[src/rtl/c_stream_ctrl_if.sv]
// Beat and response handshake bundle for c_stream_ctrl.
// Carries i_abort only when C_STREAM_CTRL_ABORT_EN is defined.
interface c_stream_ctrl_if #(
  parameter int P_W         = 8,
  parameter int P_MAX_BEATS = 16
);
  localparam int LW = $clog2(P_W * P_MAX_BEATS) + 1;

  logic           i_valid;
  logic [P_W-1:0] i_data;
  logic           i_last;
  logic           o_ready;
  logic           o_rsp_valid;
  logic           i_rsp_ready;
  logic           o_rsp_is_unary;
  logic           o_rsp_all_term;
  logic           o_rsp_ovf;
  logic [LW-1:0]  o_rsp_len;
  logic           o_busy;
`ifdef C_STREAM_CTRL_ABORT_EN
  logic           i_abort;

  modport master (
    output i_valid, i_data, i_last, i_rsp_ready, i_abort,
    input  o_ready, o_rsp_valid, o_rsp_is_unary, o_rsp_all_term, o_rsp_ovf, o_rsp_len, o_busy
  );
  modport slave (
    input  i_valid, i_data, i_last, i_rsp_ready, i_abort,
    output o_ready, o_rsp_valid, o_rsp_is_unary, o_rsp_all_term, o_rsp_ovf, o_rsp_len, o_busy
  );
`else
  modport master (
    output i_valid, i_data, i_last, i_rsp_ready,
    input  o_ready, o_rsp_valid, o_rsp_is_unary, o_rsp_all_term, o_rsp_ovf, o_rsp_len, o_busy
  );
  modport slave (
    input  i_valid, i_data, i_last, i_rsp_ready,
    output o_ready, o_rsp_valid, o_rsp_is_unary, o_rsp_all_term, o_rsp_ovf, o_rsp_len, o_busy
  );
`endif
endinterface

[src/rtl/c_stream_ctrl.sv]
// Streaming unary-code detector: accumulates beats of a vector and reports verdict,
// all-terminal flag, overflow and leading-run length. Optional abort: C_STREAM_CTRL_ABORT_EN.
module c_stream_ctrl #(
  parameter int P_W             = 8,
  parameter int P_MAX_BEATS     = 16,
  parameter int P_IS_COMPLIMENT = 0
) (
  input  logic           clk,
  input  logic           arst_n,
  c_stream_ctrl_if.slave bus
);
  localparam int LW = $clog2(P_W * P_MAX_BEATS) + 1;
  localparam int CW = $clog2(P_MAX_BEATS + 1);
  localparam logic LEAD = (P_IS_COMPLIMENT != 0) ? 1'b0 : 1'b1;
  localparam logic TERM = ~LEAD;

  localparam logic [1:0] S_IDLE  = 2'd0;
  localparam logic [1:0] S_ACCUM = 2'd1;
  localparam logic [1:0] S_RESP  = 2'd2;

  logic [1:0]    state_q, state_d;
  logic [CW-1:0] cnt_q, cnt_d;
  logic          prev_msb_q, prev_msb_d;
  logic          edge_q, edge_d;
  logic          bad_q, bad_d;
  logic          nonterm_q, nonterm_d;
  logic [LW-1:0] len_q, len_d;
  logic          rsp_unary_q, rsp_unary_d;
  logic          rsp_all_term_q, rsp_all_term_d;
  logic          rsp_ovf_q, rsp_ovf_d;
  logic [LW-1:0] rsp_len_q, rsp_len_d;

  logic          accept;
  logic          edge_c, bad_c, nonterm_c, pb_c, ovf_c, unary_c;
  logic [LW-1:0] len_c;

  always_comb begin
    state_d        = state_q;
    cnt_d          = cnt_q;
    prev_msb_d     = prev_msb_q;
    edge_d         = edge_q;
    bad_d          = bad_q;
    nonterm_d      = nonterm_q;
    len_d          = len_q;
    rsp_unary_d    = rsp_unary_q;
    rsp_all_term_d = rsp_all_term_q;
    rsp_ovf_d      = rsp_ovf_q;
    rsp_len_d      = rsp_len_q;

    accept    = bus.i_valid && (state_q != S_RESP);
    edge_c    = edge_q;
    bad_c     = bad_q;
    nonterm_c = nonterm_q;
    len_c     = len_q;
    pb_c      = prev_msb_q;
    ovf_c     = 1'b0;
    unary_c   = 1'b0;

    // bad_c folds "wrong lead value" and "second edge" into one non-admit flag
    for (int unsigned k = 0; k < P_W; k++) begin
      if (k == 0 && cnt_q == '0) begin
        if (bus.i_data[k] != LEAD) bad_c = 1'b1;
      end else if (bus.i_data[k] != pb_c) begin
        if (edge_c) begin
          bad_c = 1'b1;
        end else begin
          edge_c = 1'b1;
          len_c  = LW'(32'(cnt_q) * P_W + k);
        end
      end
      if (bus.i_data[k] != TERM) nonterm_c = 1'b1;
      pb_c = bus.i_data[k];
    end

    if (accept) begin
      if (bus.i_last || cnt_q == CW'(P_MAX_BEATS - 1)) begin
        ovf_c          = !bus.i_last;
        unary_c        = !ovf_c && !bad_c && edge_c && (pb_c == TERM);
        state_d        = S_RESP;
        rsp_unary_d    = unary_c;
        rsp_all_term_d = !nonterm_c;
        rsp_ovf_d      = ovf_c;
        rsp_len_d      = unary_c ? len_c : '0;
        cnt_d          = '0;
        prev_msb_d     = 1'b0;
        edge_d         = 1'b0;
        bad_d          = 1'b0;
        nonterm_d      = 1'b0;
        len_d          = '0;
      end else begin
        state_d    = S_ACCUM;
        cnt_d      = cnt_q + CW'(1);
        prev_msb_d = pb_c;
        edge_d     = edge_c;
        bad_d      = bad_c;
        nonterm_d  = nonterm_c;
        len_d      = len_c;
      end
    end else if (state_q == S_RESP && bus.i_rsp_ready) begin
      state_d        = S_IDLE;
      rsp_unary_d    = 1'b0;
      rsp_all_term_d = 1'b0;
      rsp_ovf_d      = 1'b0;
      rsp_len_d      = '0;
    end

`ifdef C_STREAM_CTRL_ABORT_EN
    if (bus.i_abort && state_q != S_IDLE) begin
      state_d        = S_IDLE;
      cnt_d          = '0;
      prev_msb_d     = 1'b0;
      edge_d         = 1'b0;
      bad_d          = 1'b0;
      nonterm_d      = 1'b0;
      len_d          = '0;
      rsp_unary_d    = 1'b0;
      rsp_all_term_d = 1'b0;
      rsp_ovf_d      = 1'b0;
      rsp_len_d      = '0;
    end
`endif
  end

  always_ff @(posedge clk or negedge arst_n) begin
    if (!arst_n) begin
      state_q        <= S_IDLE;
      cnt_q          <= '0;
      prev_msb_q     <= 1'b0;
      edge_q         <= 1'b0;
      bad_q          <= 1'b0;
      nonterm_q      <= 1'b0;
      len_q          <= '0;
      rsp_unary_q    <= 1'b0;
      rsp_all_term_q <= 1'b0;
      rsp_ovf_q      <= 1'b0;
      rsp_len_q      <= '0;
    end else begin
      state_q        <= state_d;
      cnt_q          <= cnt_d;
      prev_msb_q     <= prev_msb_d;
      edge_q         <= edge_d;
      bad_q          <= bad_d;
      nonterm_q      <= nonterm_d;
      len_q          <= len_d;
      rsp_unary_q    <= rsp_unary_d;
      rsp_all_term_q <= rsp_all_term_d;
      rsp_ovf_q      <= rsp_ovf_d;
      rsp_len_q      <= rsp_len_d;
    end
  end

  assign bus.o_ready        = (state_q != S_RESP);
  assign bus.o_rsp_valid    = (state_q == S_RESP);
  assign bus.o_busy         = (state_q != S_IDLE);
  assign bus.o_rsp_is_unary = rsp_unary_q;
  assign bus.o_rsp_all_term = rsp_all_term_q;
  assign bus.o_rsp_ovf      = rsp_ovf_q;
  assign bus.o_rsp_len      = rsp_len_q;
endmodule

[src/flat_wrapper.sv]
// flat-port wrapper written by rule: the top's interface ports become plain ports
module c_stream_ctrl_flat 
#(
  parameter int P_W             = 8,
  parameter int P_MAX_BEATS     = 16,
  parameter int P_IS_COMPLIMENT = 0
)
  (clk, arst_n, bus_i_valid, bus_i_data, bus_i_last, bus_i_rsp_ready, bus_o_ready, bus_o_rsp_valid, bus_o_rsp_is_unary, bus_o_rsp_all_term, bus_o_rsp_ovf, bus_o_rsp_len, bus_o_busy);
  c_stream_ctrl_if #(.P_W(P_W), .P_MAX_BEATS(P_MAX_BEATS)) bus_i ();
  input  logic clk;
  input  logic arst_n;
  input wire logic [$bits(bus_i.i_valid)-1:0] bus_i_valid;
  input wire logic [$bits(bus_i.i_data)-1:0] bus_i_data;
  input wire logic [$bits(bus_i.i_last)-1:0] bus_i_last;
  input wire logic [$bits(bus_i.i_rsp_ready)-1:0] bus_i_rsp_ready;
  output wire logic [$bits(bus_i.o_ready)-1:0] bus_o_ready;
  output wire logic [$bits(bus_i.o_rsp_valid)-1:0] bus_o_rsp_valid;
  output wire logic [$bits(bus_i.o_rsp_is_unary)-1:0] bus_o_rsp_is_unary;
  output wire logic [$bits(bus_i.o_rsp_all_term)-1:0] bus_o_rsp_all_term;
  output wire logic [$bits(bus_i.o_rsp_ovf)-1:0] bus_o_rsp_ovf;
  output wire logic [$bits(bus_i.o_rsp_len)-1:0] bus_o_rsp_len;
  output wire logic [$bits(bus_i.o_busy)-1:0] bus_o_busy;
  assign bus_i.i_valid = bus_i_valid;
  assign bus_i.i_data = bus_i_data;
  assign bus_i.i_last = bus_i_last;
  assign bus_i.i_rsp_ready = bus_i_rsp_ready;
  assign bus_o_ready = bus_i.o_ready;
  assign bus_o_rsp_valid = bus_i.o_rsp_valid;
  assign bus_o_rsp_is_unary = bus_i.o_rsp_is_unary;
  assign bus_o_rsp_all_term = bus_i.o_rsp_all_term;
  assign bus_o_rsp_ovf = bus_i.o_rsp_ovf;
  assign bus_o_rsp_len = bus_i.o_rsp_len;
  assign bus_o_busy = bus_i.o_busy;
  c_stream_ctrl #(.P_W(P_W), .P_MAX_BEATS(P_MAX_BEATS), .P_IS_COMPLIMENT(P_IS_COMPLIMENT)) u_core (.clk(clk), .arst_n(arst_n), .bus(bus_i));
endmodule
[config.mk]
export PLATFORM = ihp-sg13g2
export DESIGN_NAME = c_stream_ctrl_flat
export DESIGN_NICKNAME = d
export VERILOG_FILES = /design/src/rtl/c_stream_ctrl_if.sv /design/src/rtl/c_stream_ctrl.sv /design/src/flat_wrapper.sv
export SDC_FILE = /design/constraint.sdc
export NUM_CORES = 1
export LEC_CHECK = 0
export BUFFER_PORTS_ARGS = -buffer_cell sg13g2_buf_4
export CORE_ASPECT_RATIO = 0.75
export CORE_MARGIN = 20
export CORE_UTILIZATION = 58
export CTS_BUF_LIST = sg13g2_buf_16
export CTS_CLUSTER_DIAMETER = 40
export DETAILED_ROUTE_END_ITERATION = 10
export PLACE_DENSITY = 0.86
export SYNTH_ARGS = -nofsm -noshare
export SYNTH_HDL_FRONTEND = slang
export SYNTH_SLANG_ARGS = --single-unit
[constraint.sdc]
create_clock -name clk -period 1.56 [get_ports clk]
set_clock_uncertainty 0.1 [all_clocks]
set_input_delay 0.078 -clock clk [delete_from_list [all_inputs] [get_ports clk]]
set_output_delay 0.078 -clock clk [all_outputs]
set_load 0.01 [all_outputs]
==> reports/results.tsv, run 1 <==
metric	value	unit
status	finished, final reports clean	
synth_xor_area_frac	0.008603	
synth_compound_area_frac	0.1704	
tap_cells	0	
rsz0062_at_grt	false	
comb_power_share	0.172	
drv_fanout	0	
pin_count	27	
tns	0	ps
min_period	1470	ps
area_growth	22.10	%
clk_pin_slew	20	ps
tightest_slew	272.1	ps
drt-pass1-iter-count	4	
cts-htree-levels	3	
p_int	0.002252	W
die_w	128.1	um
switching_share	0.2152	
cts.path.max_buffers	2	
cts_hold_buf	0	
clkSinkCount	30	
irDropWorstVdd	8130	uV
ys_seq_area_frac	0.4355	
place_area	3689	sq um
ys.flop_type	dfrbpq_1	
routabilityCongestion	0.5052	
synth_cell_type_count	37	
hpwl	4.817	mm
drc	0	
finalMaxSlewViolations	0	
nNetsFinal	269	
critical_path_arrival	1410	ps
fin_area	4121	sq um
wire_per_inst	25.60	um
fmax	0.6805	GHz
initial_core_util	0.6352	
grt_max_degree	9	
via_count	1645	
syn_area	3375	sq um
design.core.area	5313	sq um
cts_root_buffer	buf_16	
grt_pass1_wl	10.58	mm
finalCritPeriodShare	0.9421	
die-area	13580	sq um
syn_nets	223	
slew-limit-headroom	0.8915	
seqPwrFrac	0.436	
power_density	696.3	nW/um^2
die_h	106.1	um
grt_pass1_vias	1710	
cts_buffers	9	
ant_nets	0	
rows	16	
fin_util	0.7756	
hold_viol	0	
synth_area_per_cell	16.07	sq um
endpoint_kind	flop	
setup_viol	0	
drive_above_1_share	0.2070	
p_clk_frac	0.392	
synth_comb_area_leader	simple AND/OR/NAND/NOR gates	
worst_ep_required_time	1500	ps
hp-class	in -> async	
antenna_found_initial	0	
synthMuxAreaShare	0.05162	
p_switching	0.0006173	W
viasPerCell	6.426	
drv_cap	0	
p_total	0.002869	W
critPathKind	reg -> reg	
grt_overflow	0	
synth-seq-cells	30	
yosys_warnings	1	
cts_tree	done	
antenna_cells	0	
numPortBuffers	26	
grt_usage	0.07054	
crit_path_start_kind	flop	
drtIter0Drc	97	
clk_latency	160	ps
p_leak	107.3	nW
drt-total-wl	6.553	mm
synth-simple-area-share	0.2505	
path_max_fanout	8	
syn_inst	210	
==> state kept, by name (all words and copies together), names as in the netlist <==
name	flops
u_core.bus.o_rsp_all_term	1
u_core.prev_msb_q	1
u_core.bus.o_rsp_ovf	1
u_core.len_q	8
u_core.bad_q	1
u_core.bus.o_rsp_len	8
u_core.state_q	2
u_core.edge_q	1
u_core.bus.o_rsp_is_unary	1
u_core.nonterm_q	1
u_core.cnt_q	5
==> cells in the mapped netlist, drive strengths merged, types with 3 or more instances <==
cell type	instances	share of area
a21o	14	0.053
a21oi	8	0.023
a22oi	4	0.013
and2	15	0.040
buf	11	0.062
dfrbpq	30	0.44
inv	13	0.021
mux2	9	0.052
nand2	22	0.047
nand2b	5	0.015
nand3	7	0.019
nand3b	3	0.011
nand4	6	0.019
nor2	9	0.020
nor2b	5	0.013
nor3	8	0.024
nor4	3	0.016
o21ai	27	0.073
==> metrics by stage <==
step	cells	hold WS (ps)	setup slack, ps
floorplan	210	75.01	258.2
detailed placement	244	178.1	91.85
global route	256	22.19	27.44
finish	256	27.07	90.38
CTS	255	22.27	46.77
global placement	244	173.6	136.0
==> worst paths after layout <==
kind	slack, ps	from	endpoint	depth (start not counted)
worst max-delay path	90	u_core.cnt_q[2]$_DFFE_PN0P_	u_core.len_q[3]$_DFFE_PN0P_	7
worst min-delay path	30	arst_n	u_core.len_q[6]$_DFFE_PN0P_	1
worst max register to register	90	u_core.cnt_q[2]$_DFFE_PN0P_	u_core.len_q[3]$_DFFE_PN0P_	7
worst min register to register	190	u_core.len_q[1]$_DFFE_PN0P_	u_core.len_q[1]$_DFFE_PN0P_	2
max in group asynchronous	900	arst_n	u_core.len_q[1]$_DFFE_PN0P_	3
min in group clk	50	bus_i_data[7]	u_core.prev_msb_q$_DFFE_PN0P_	3
==> worst max-delay path, cell delays in order (launching register included) <==
cell,delay (ps)
dfrbpq_1,240
nor4_2,200
a21o_2,190
and3_2,180
nor2_2,90
o21ai_1,110
buf_2,120
a21o_1,120
==> routing by layer <==
layer	wire length, um	up-vias	track usage
Metal5	0	-	0
Metal4	142	0	0.001413
Metal3	3059	30	0.1176
Metal2	3350	765	0.1696
Metal1	-	850	-
==> power by group through the flow <==
stage	Clock (W)	Combinational, W	Sequential, W
3_5_place_dp	0	0.000475	0.00126
2_1_floorplan	0	0.000367	0.00123
4_1_cts	0.00113	0.000483	0.00125
5_1_grt	0.00117	0.000538	0.00126
6_report	0.00112	0.000493	0.00125
3_3_place_gp	0	0.000467	0.00125
==> final cells by class <==
cell class / count / area [sq um]
repair buffers: 46 / 533.4
fillers: 229 / 1192
clock inverters: 2 / 10.89
flip-flops and latches: 30 / 1470
clock buffers: 9 / 408.2
inverters: 13 / 70.76
multi-input cells: 156 / 1628
==> cells in the final DEF, fill, tap and decap left out, types with 2 or more instances in the layout <==
cell       n
nor2_2     2
mux2_2     6
a22oi_1    4
nand2_1   22
a21o_1    13
nand3b_1   3
or3_1      2
nor4_2     2
nor2_1     7
buf_4     27
or2_1      2
a21oi_1    7
nor3_1     7
buf_2      2
nand4_1    6
and2_1    15
inv_1     15
nor2b_1    5
o21ai_1   27
nand2b_1   4
nand3_1    7
dfrbpq_1  30
buf_1     17
a221oi_1   2
buf_16     9
mux2_1     3
==> logic make-up (layout without fill, tap and decap cells) <==
kind of cell | after synthesis | after routing
buf+inv | 24 | 70
compound gates | 55 | 55
flops | 30 | 30
xor+xnor | 2 | 2
simple gates | 90 | 90
mux | 9 | 9
==> timing repair <==
item | in CTS | in global routing
resized for setup | 0 | 1
setup buffers | 0 | 1
setup endpoints to repair | 0 | 9
Note: power is estimated with default switching activity, not from simulation.
==> run 2, diff against run 1 <==
- PLACE_DENSITY: 0.86 -> 0.82
==> reports/results.tsv, run 2 (synthesized netlist as in run 1, its figures left out) <==
metric	value	unit	change
grt_pass1_wl	11.69	mm	+11%
drv_cap	0		unchanged
multiInputGateArea	1635	sq um	+0.45%
seqPwrFrac	0.427		-0.009
tap_cells	0		unchanged
die_h	106.1	um	unchanged
drc	0		unchanged
slew-limit-headroom	0.8714		-0.02012
initial_core_util	0.6352		unchanged
dp_cells	245		+0.41%
place_area	3705	sq um	+0.44%
cts-htree-levels	3		unchanged
irDropWorstVdd	7965	uV	-2.0%
path_max_fanout	6		-2
setup_viol	0		unchanged
nNetsFinal	272		+1.1%
p_clk_frac	0.385		-0.007
metal4_length	707	um	+400%
routabilityCongestion	0.5014		-0.75%
wire_per_inst	28.93	um	+13%
final_common_cell	dfrbpq_1		
drt-total-wl	7.493	mm	+14%
hold_viol	0		unchanged
crit_path_start_kind	flop		
finalCritPeriodShare	0.9592		+0.01713
antenna_found_initial	0		unchanged
die-area	13580	sq um	unchanged
wl_metal2	3.643	mm	+8.7%
comb_power_share	0.188		+0.016
ant_nets	0		unchanged
worst_ep_required_time	1500	ps	about the same
fmax	0.6683	GHz	-1.8%
crit_start	u_core.cnt_q[3]$_DFFE_PN0P_		
r2r_end	u_core.len_q[4]$_DFFE_PN0P_		
cts.path.max_buffers	2		unchanged
via_count	1794		+9.1%
status	finished, final reports clean		
seqCellArea	1470	sq um	unchanged
stdcell_count	259		+1.2%
viasPerCell	6.927		+7.8%
finalMaxSlewViolations	0		unchanged
cp-endpoint	u_core.len_q[4]$_DFFE_PN0P_		
drv_fanout	0		unchanged
endpoint_kind	flop		
die_w	128.1	um	unchanged
tightest_slew	322.5	ps	+50.46 ps
cts_buffers	9		unchanged
numPortBuffers	26		unchanged
drt-pass1-iter-count	4		unchanged
cts_tree	done		
min_period	1496	ps	+26.72 ps
hpwl	5.459	mm	+13%
critPathKind	reg -> reg		
area_growth	23.71	%	
grt_pass1_vias	1763		+3.1%
p_switching	0.0006399	W	+3.7%
design.core.area	5313	sq um	unchanged
critical_path_arrival	1430	ps	+20 ps
clkSinkCount	30		unchanged
clk_pin_slew	20	ps	about the same
p_total	0.002911	W	+1.5%
pin_count	27		unchanged
r2r_setup_slack	60	ps	-30 ps
drive_above_1_share	0.2124		+0.005324
crit-reg2reg-launch	u_core.cnt_q[3]$_DFFE_PN0P_		
cts_root_buffer	buf_16		
fillers	209		-8.7%
power_density	697.3	nW/um^2	+0.15%
reg2reg_depth	7		unchanged
clk_latency	160	ps	about the same
routed-wl-metal3	3.143	mm	+2.7%
hold-worst-slack	22.74	ps	-4.330 ps
grt_usage	0.08038		+0.009838
grt_max_degree	9		unchanged
switching_share	0.2198		+0.004608
drtIter0Drc	144		+48%
fin_area	4175	sq um	+1.3%
most-common-layout-cells	dfrbpq_1, o21ai_1, buf_4, nand2_1, buf_1		
tns	0	ps	unchanged
rows	16		unchanged
p_leak	109.0	nW	+1.6%
grt_overflow	0		unchanged
p_int	0.002271	W	+0.88%
hp-class	in -> async		
cts_hold_buf	0		unchanged
antenna_cells	0		unchanged
highest_layer	Metal4		
[run 2: cell count changes in the layout (fill, tap and decap cells not counted)]
cell    previous run  this run
buf_1             17        19
buf_8              0         2
buf_4             27        26
nor3_1             7         6
nor3_2             1         2
[run 2: layer usage]
metal   vias up  global-route usage
Metal1      853                   -
Metal2      833              0.2057
Metal3      108              0.1152
Metal4        0             0.01413
Metal5        -                   0
[run 2: critical path, cell delays in order, from the launching register on]
cell and delay, ps:
dfrbpq_1 230, nor4_2 170, a21o_2 200, and3_2 200, nor2_2 110, o21ai_1 120
buf_2 130, a21o_1 120
[run 2: final cells by class]
type	count	area share
Sequential cell	30	0.3520
Inverter	13	0.01695
Clock inverter	2	0.002608
Timing Repair Buffer	49	0.1391
Clock buffer	9	0.09778
Multi-Input combinational cell	156	0.3916
[run 2: stage by stage]
step | utilization | worst slack (ps)
floorplan | - | 258.2
global placement | 0.6974 | 79.11
detailed placement | 0.6974 | 32.92
CTS | 0.7777 | 79.09
global route | 0.7859 | -3.505
finish | 0.7859 | 63.67
[run 2: worst min path at each step]
stage | endpoint | cells past startpoint
CTS | u_core.cnt_q[1]$_DFFE_PN0P_ | 1
floorplan | u_core.bad_q$_DFFE_PN0P_ | 0
finish | u_core.cnt_q[1]$_DFFE_PN0P_ | 1
global route | u_core.cnt_q[1]$_DFFE_PN0P_ | 1
detailed placement | u_core.cnt_q[1]$_DFFE_PN0P_ | 1
global placement | u_core.len_q[2]$_DFFE_PN0P_ | 2
[run 2: power by group through the flow]
stage	sequential, W	clock [W]	combinational [W]
5_1_grt	0.00125	0.00116	0.000592
6_report	0.00124	0.00112	0.000548
4_1_cts	0.00124	0.00113	0.000518
3_3_place_gp	0.00124	0	0.000482
2_1_floorplan	0.00123	0	0.000367
3_5_place_dp	0.00125	0	0.000504
[run 2: what timing repair did]
action                                  in CTS  in global routing
endpoints found under the setup margin       3                 14
setup buffers                                0                  4
pin swaps                                    0                  3
resized for setup                            1                  1
==> run 3, diff against run 2 <==
- CELL_PAD_IN_SITES_DETAIL_PLACEMENT: not set -> 2
- CELL_PAD_IN_SITES_GLOBAL_PLACEMENT: not set -> 2
- CORE_UTILIZATION: 58 -> 38
- PLACE_DENSITY: 0.82 -> not set
- PLACE_DENSITY_LB_ADDON: not set -> 0.1
==> reports/results.tsv, run 3 (synthesized netlist as in run 1, its figures left out) <==
metric	value	unit	change
status	finished, final reports clean		
cts_hold_buf	0		unchanged
rsz0062_at_grt	true		
min_period	1557	ps	+60.85 ps
p_leak	274.2	nW	+150%
die-area	18100	sq um	+33%
grt_pass1_vias	1854		+5.2%
clk_latency	160	ps	about the same
drt-pass1-iter-count	4		unchanged
crit_path_start_kind	flop		
wl_metal2	4.312	mm	+18%
path_cells	nor4_2 -> a21o_2 -> and3_2 -> nor2_2 -> o21ai_1 -> a21o_1		
ant_nets	0		unchanged
power_density	707.7	nW/um^2	+1.5%
setup_viol	0		unchanged
irDropWorstVdd	10670	uV	+34%
metal4_length	60	um	-92%
path_buf_inv	0		-1
wire_per_inst	31.93	um	+10%
critPathTopFamily	compound AO/OA/AOI/OAI gates		
endpoint_kind	flop		
fmax	0.6422	GHz	-3.9%
drtIter0Drc	74		-49%
max_stage_delay	240	ps	about the same
antenna_cells	0		unchanged
cts_tree	done		
grt_overflow	0		unchanged
worst_ep_required_time	1500	ps	about the same
drv_fanout	0		unchanged
initial_core_util	0.4115		-0.2237
grt_max_degree	9		unchanged
drc	0		unchanged
fin_util	0.5071		-0.2788
rows	20		+4
clk_pin_slew	20	ps	about the same
routabilityCongestion	0.5119		+2.1%
critical_path_arrival	1490	ps	+60 ps
numPortBuffers	26		unchanged
path_max_fanout	6		unchanged
cts_buffers	9		unchanged
finalMaxSlewViolations	0		unchanged
nNetsFinal	273		+0.37%
most-common-layout-cells	dfrbpq_1, o21ai_1, buf_4, nand2_1, buf_1		
slew-limit-headroom	0.8747		+0.003344
design.core.area	8201	sq um	+54%
cts_root_buffer	buf_16		
antenna_found_initial	0		unchanged
grt_usage	0.06538		-0.01500
hpwl	6.489	mm	+19%
cts.path.max_buffers	2		unchanged
setup_slack	2.816	ps	-60.85 ps
area_growth	23.23	%	
drive_above_1_share	0.2038		-0.008509
hp-class	in -> async		
drv_cap	0		unchanged
cts-htree-levels	3		unchanged
critPathKind	reg -> reg		
tap_cells	0		unchanged
critPathSlowestCell	nor4_2		
tightest_slew	314.1	ps	-8.385 ps
grt_pass1_wl	12.87	mm	+10%
final_common_cell	dfrbpq_1		
die_h	121.6	um	+15%
pre_cts_ws	48.41	ps	+15.49 ps
finalCritPeriodShare	0.9982		+0.03901
pin_count	27		unchanged
viasPerCell	6.496		-6.2%
clkSinkCount	30		unchanged
via_count	1689		-5.9%
routed-wl-metal3	3.930	mm	+25%
p_total	0.002943	W	+1.1%
drt-total-wl	8.303	mm	+11%
hold_viol	0		unchanged
die_w	148.8	um	+16%
-- run 3: layout make-up --
class / count / area [sq um]
flip-flops and latches: 30 / 1470
repair buffers: 50 / 571.5
multi-input cells: 156 / 1628
inverters: 13 / 70.76
fillers: 526 / 4042
clock buffers: 9 / 408.2
clock inverters: 2 / 10.89
-- run 3: per-layer routing --
metal	share of wire	vias to the layer above	GRT usage
Metal1	-	859	-
Metal2	0.52	814	0.1597
Metal3	0.47	16	0.1085
Metal4	0.0072	0	0
Metal5	0	-	0
-- run 3: through the flow --
step	hold slack [ps]	TNS, ps	instance area [sq um]	cells
floorplan	75.01	0	3375	210
global placement	174.6	0	3703	245
detailed placement	181.2	0	3703	245
CTS	16.43	0	4122	256
global route	20.04	-153.4	4159	260
finish	22.80	0	4159	260
-- run 3: what timing repair did --
| action | in CTS | in global routing |
|---|---|---|
| endpoints found under the setup margin | 0 | 13 |
| resized for setup | 0 | 2 |
| setup buffers | 0 | 4 |
-- run 3: power breakdown --
| group | internal (W) | switching (W) |
|---|---|---|
| sequential | 0.00119 | 0.0000565 |
| clock | 0.000839 | 0.000294 |
| combinational | 0.000243 | 0.000322 |
| total | 0.00227 | 0.000672 |
-- run 3: worst reg2reg max path: stages, from the launching register on --
cell	delay, ps
dfrbpq_1	210
nor4_2	240
a21o_2	190
and3_2	180
nor2_2	100
o21ai_1	240
a21o_1	170
-- run 3: final timing paths --
kind | from | to | slack, ps | cells after the start
setup / recovery | u_core.cnt_q[4]$_DFFE_PN0P_ | u_core.len_q[4]$_DFFE_PN0P_ | 3 | 6
hold / removal | arst_n | u_core.bus.o_rsp_is_unary$_DFFE_PN0P_ | 20 | 1
setup reg to reg | u_core.cnt_q[4]$_DFFE_PN0P_ | u_core.len_q[4]$_DFFE_PN0P_ | 3 | 6
hold reg to reg | u_core.bus.o_rsp_len[0]$_DFFE_PN0P_ | u_core.bus.o_rsp_len[0]$_DFFE_PN0P_ | 180 | 2
max in group asynchronous | arst_n | u_core.edge_q$_DFFE_PN0P_ | 1030 | 2
min in group clk | bus_i_data[7] | u_core.prev_msb_q$_DFFE_PN0P_ | 60 | 3
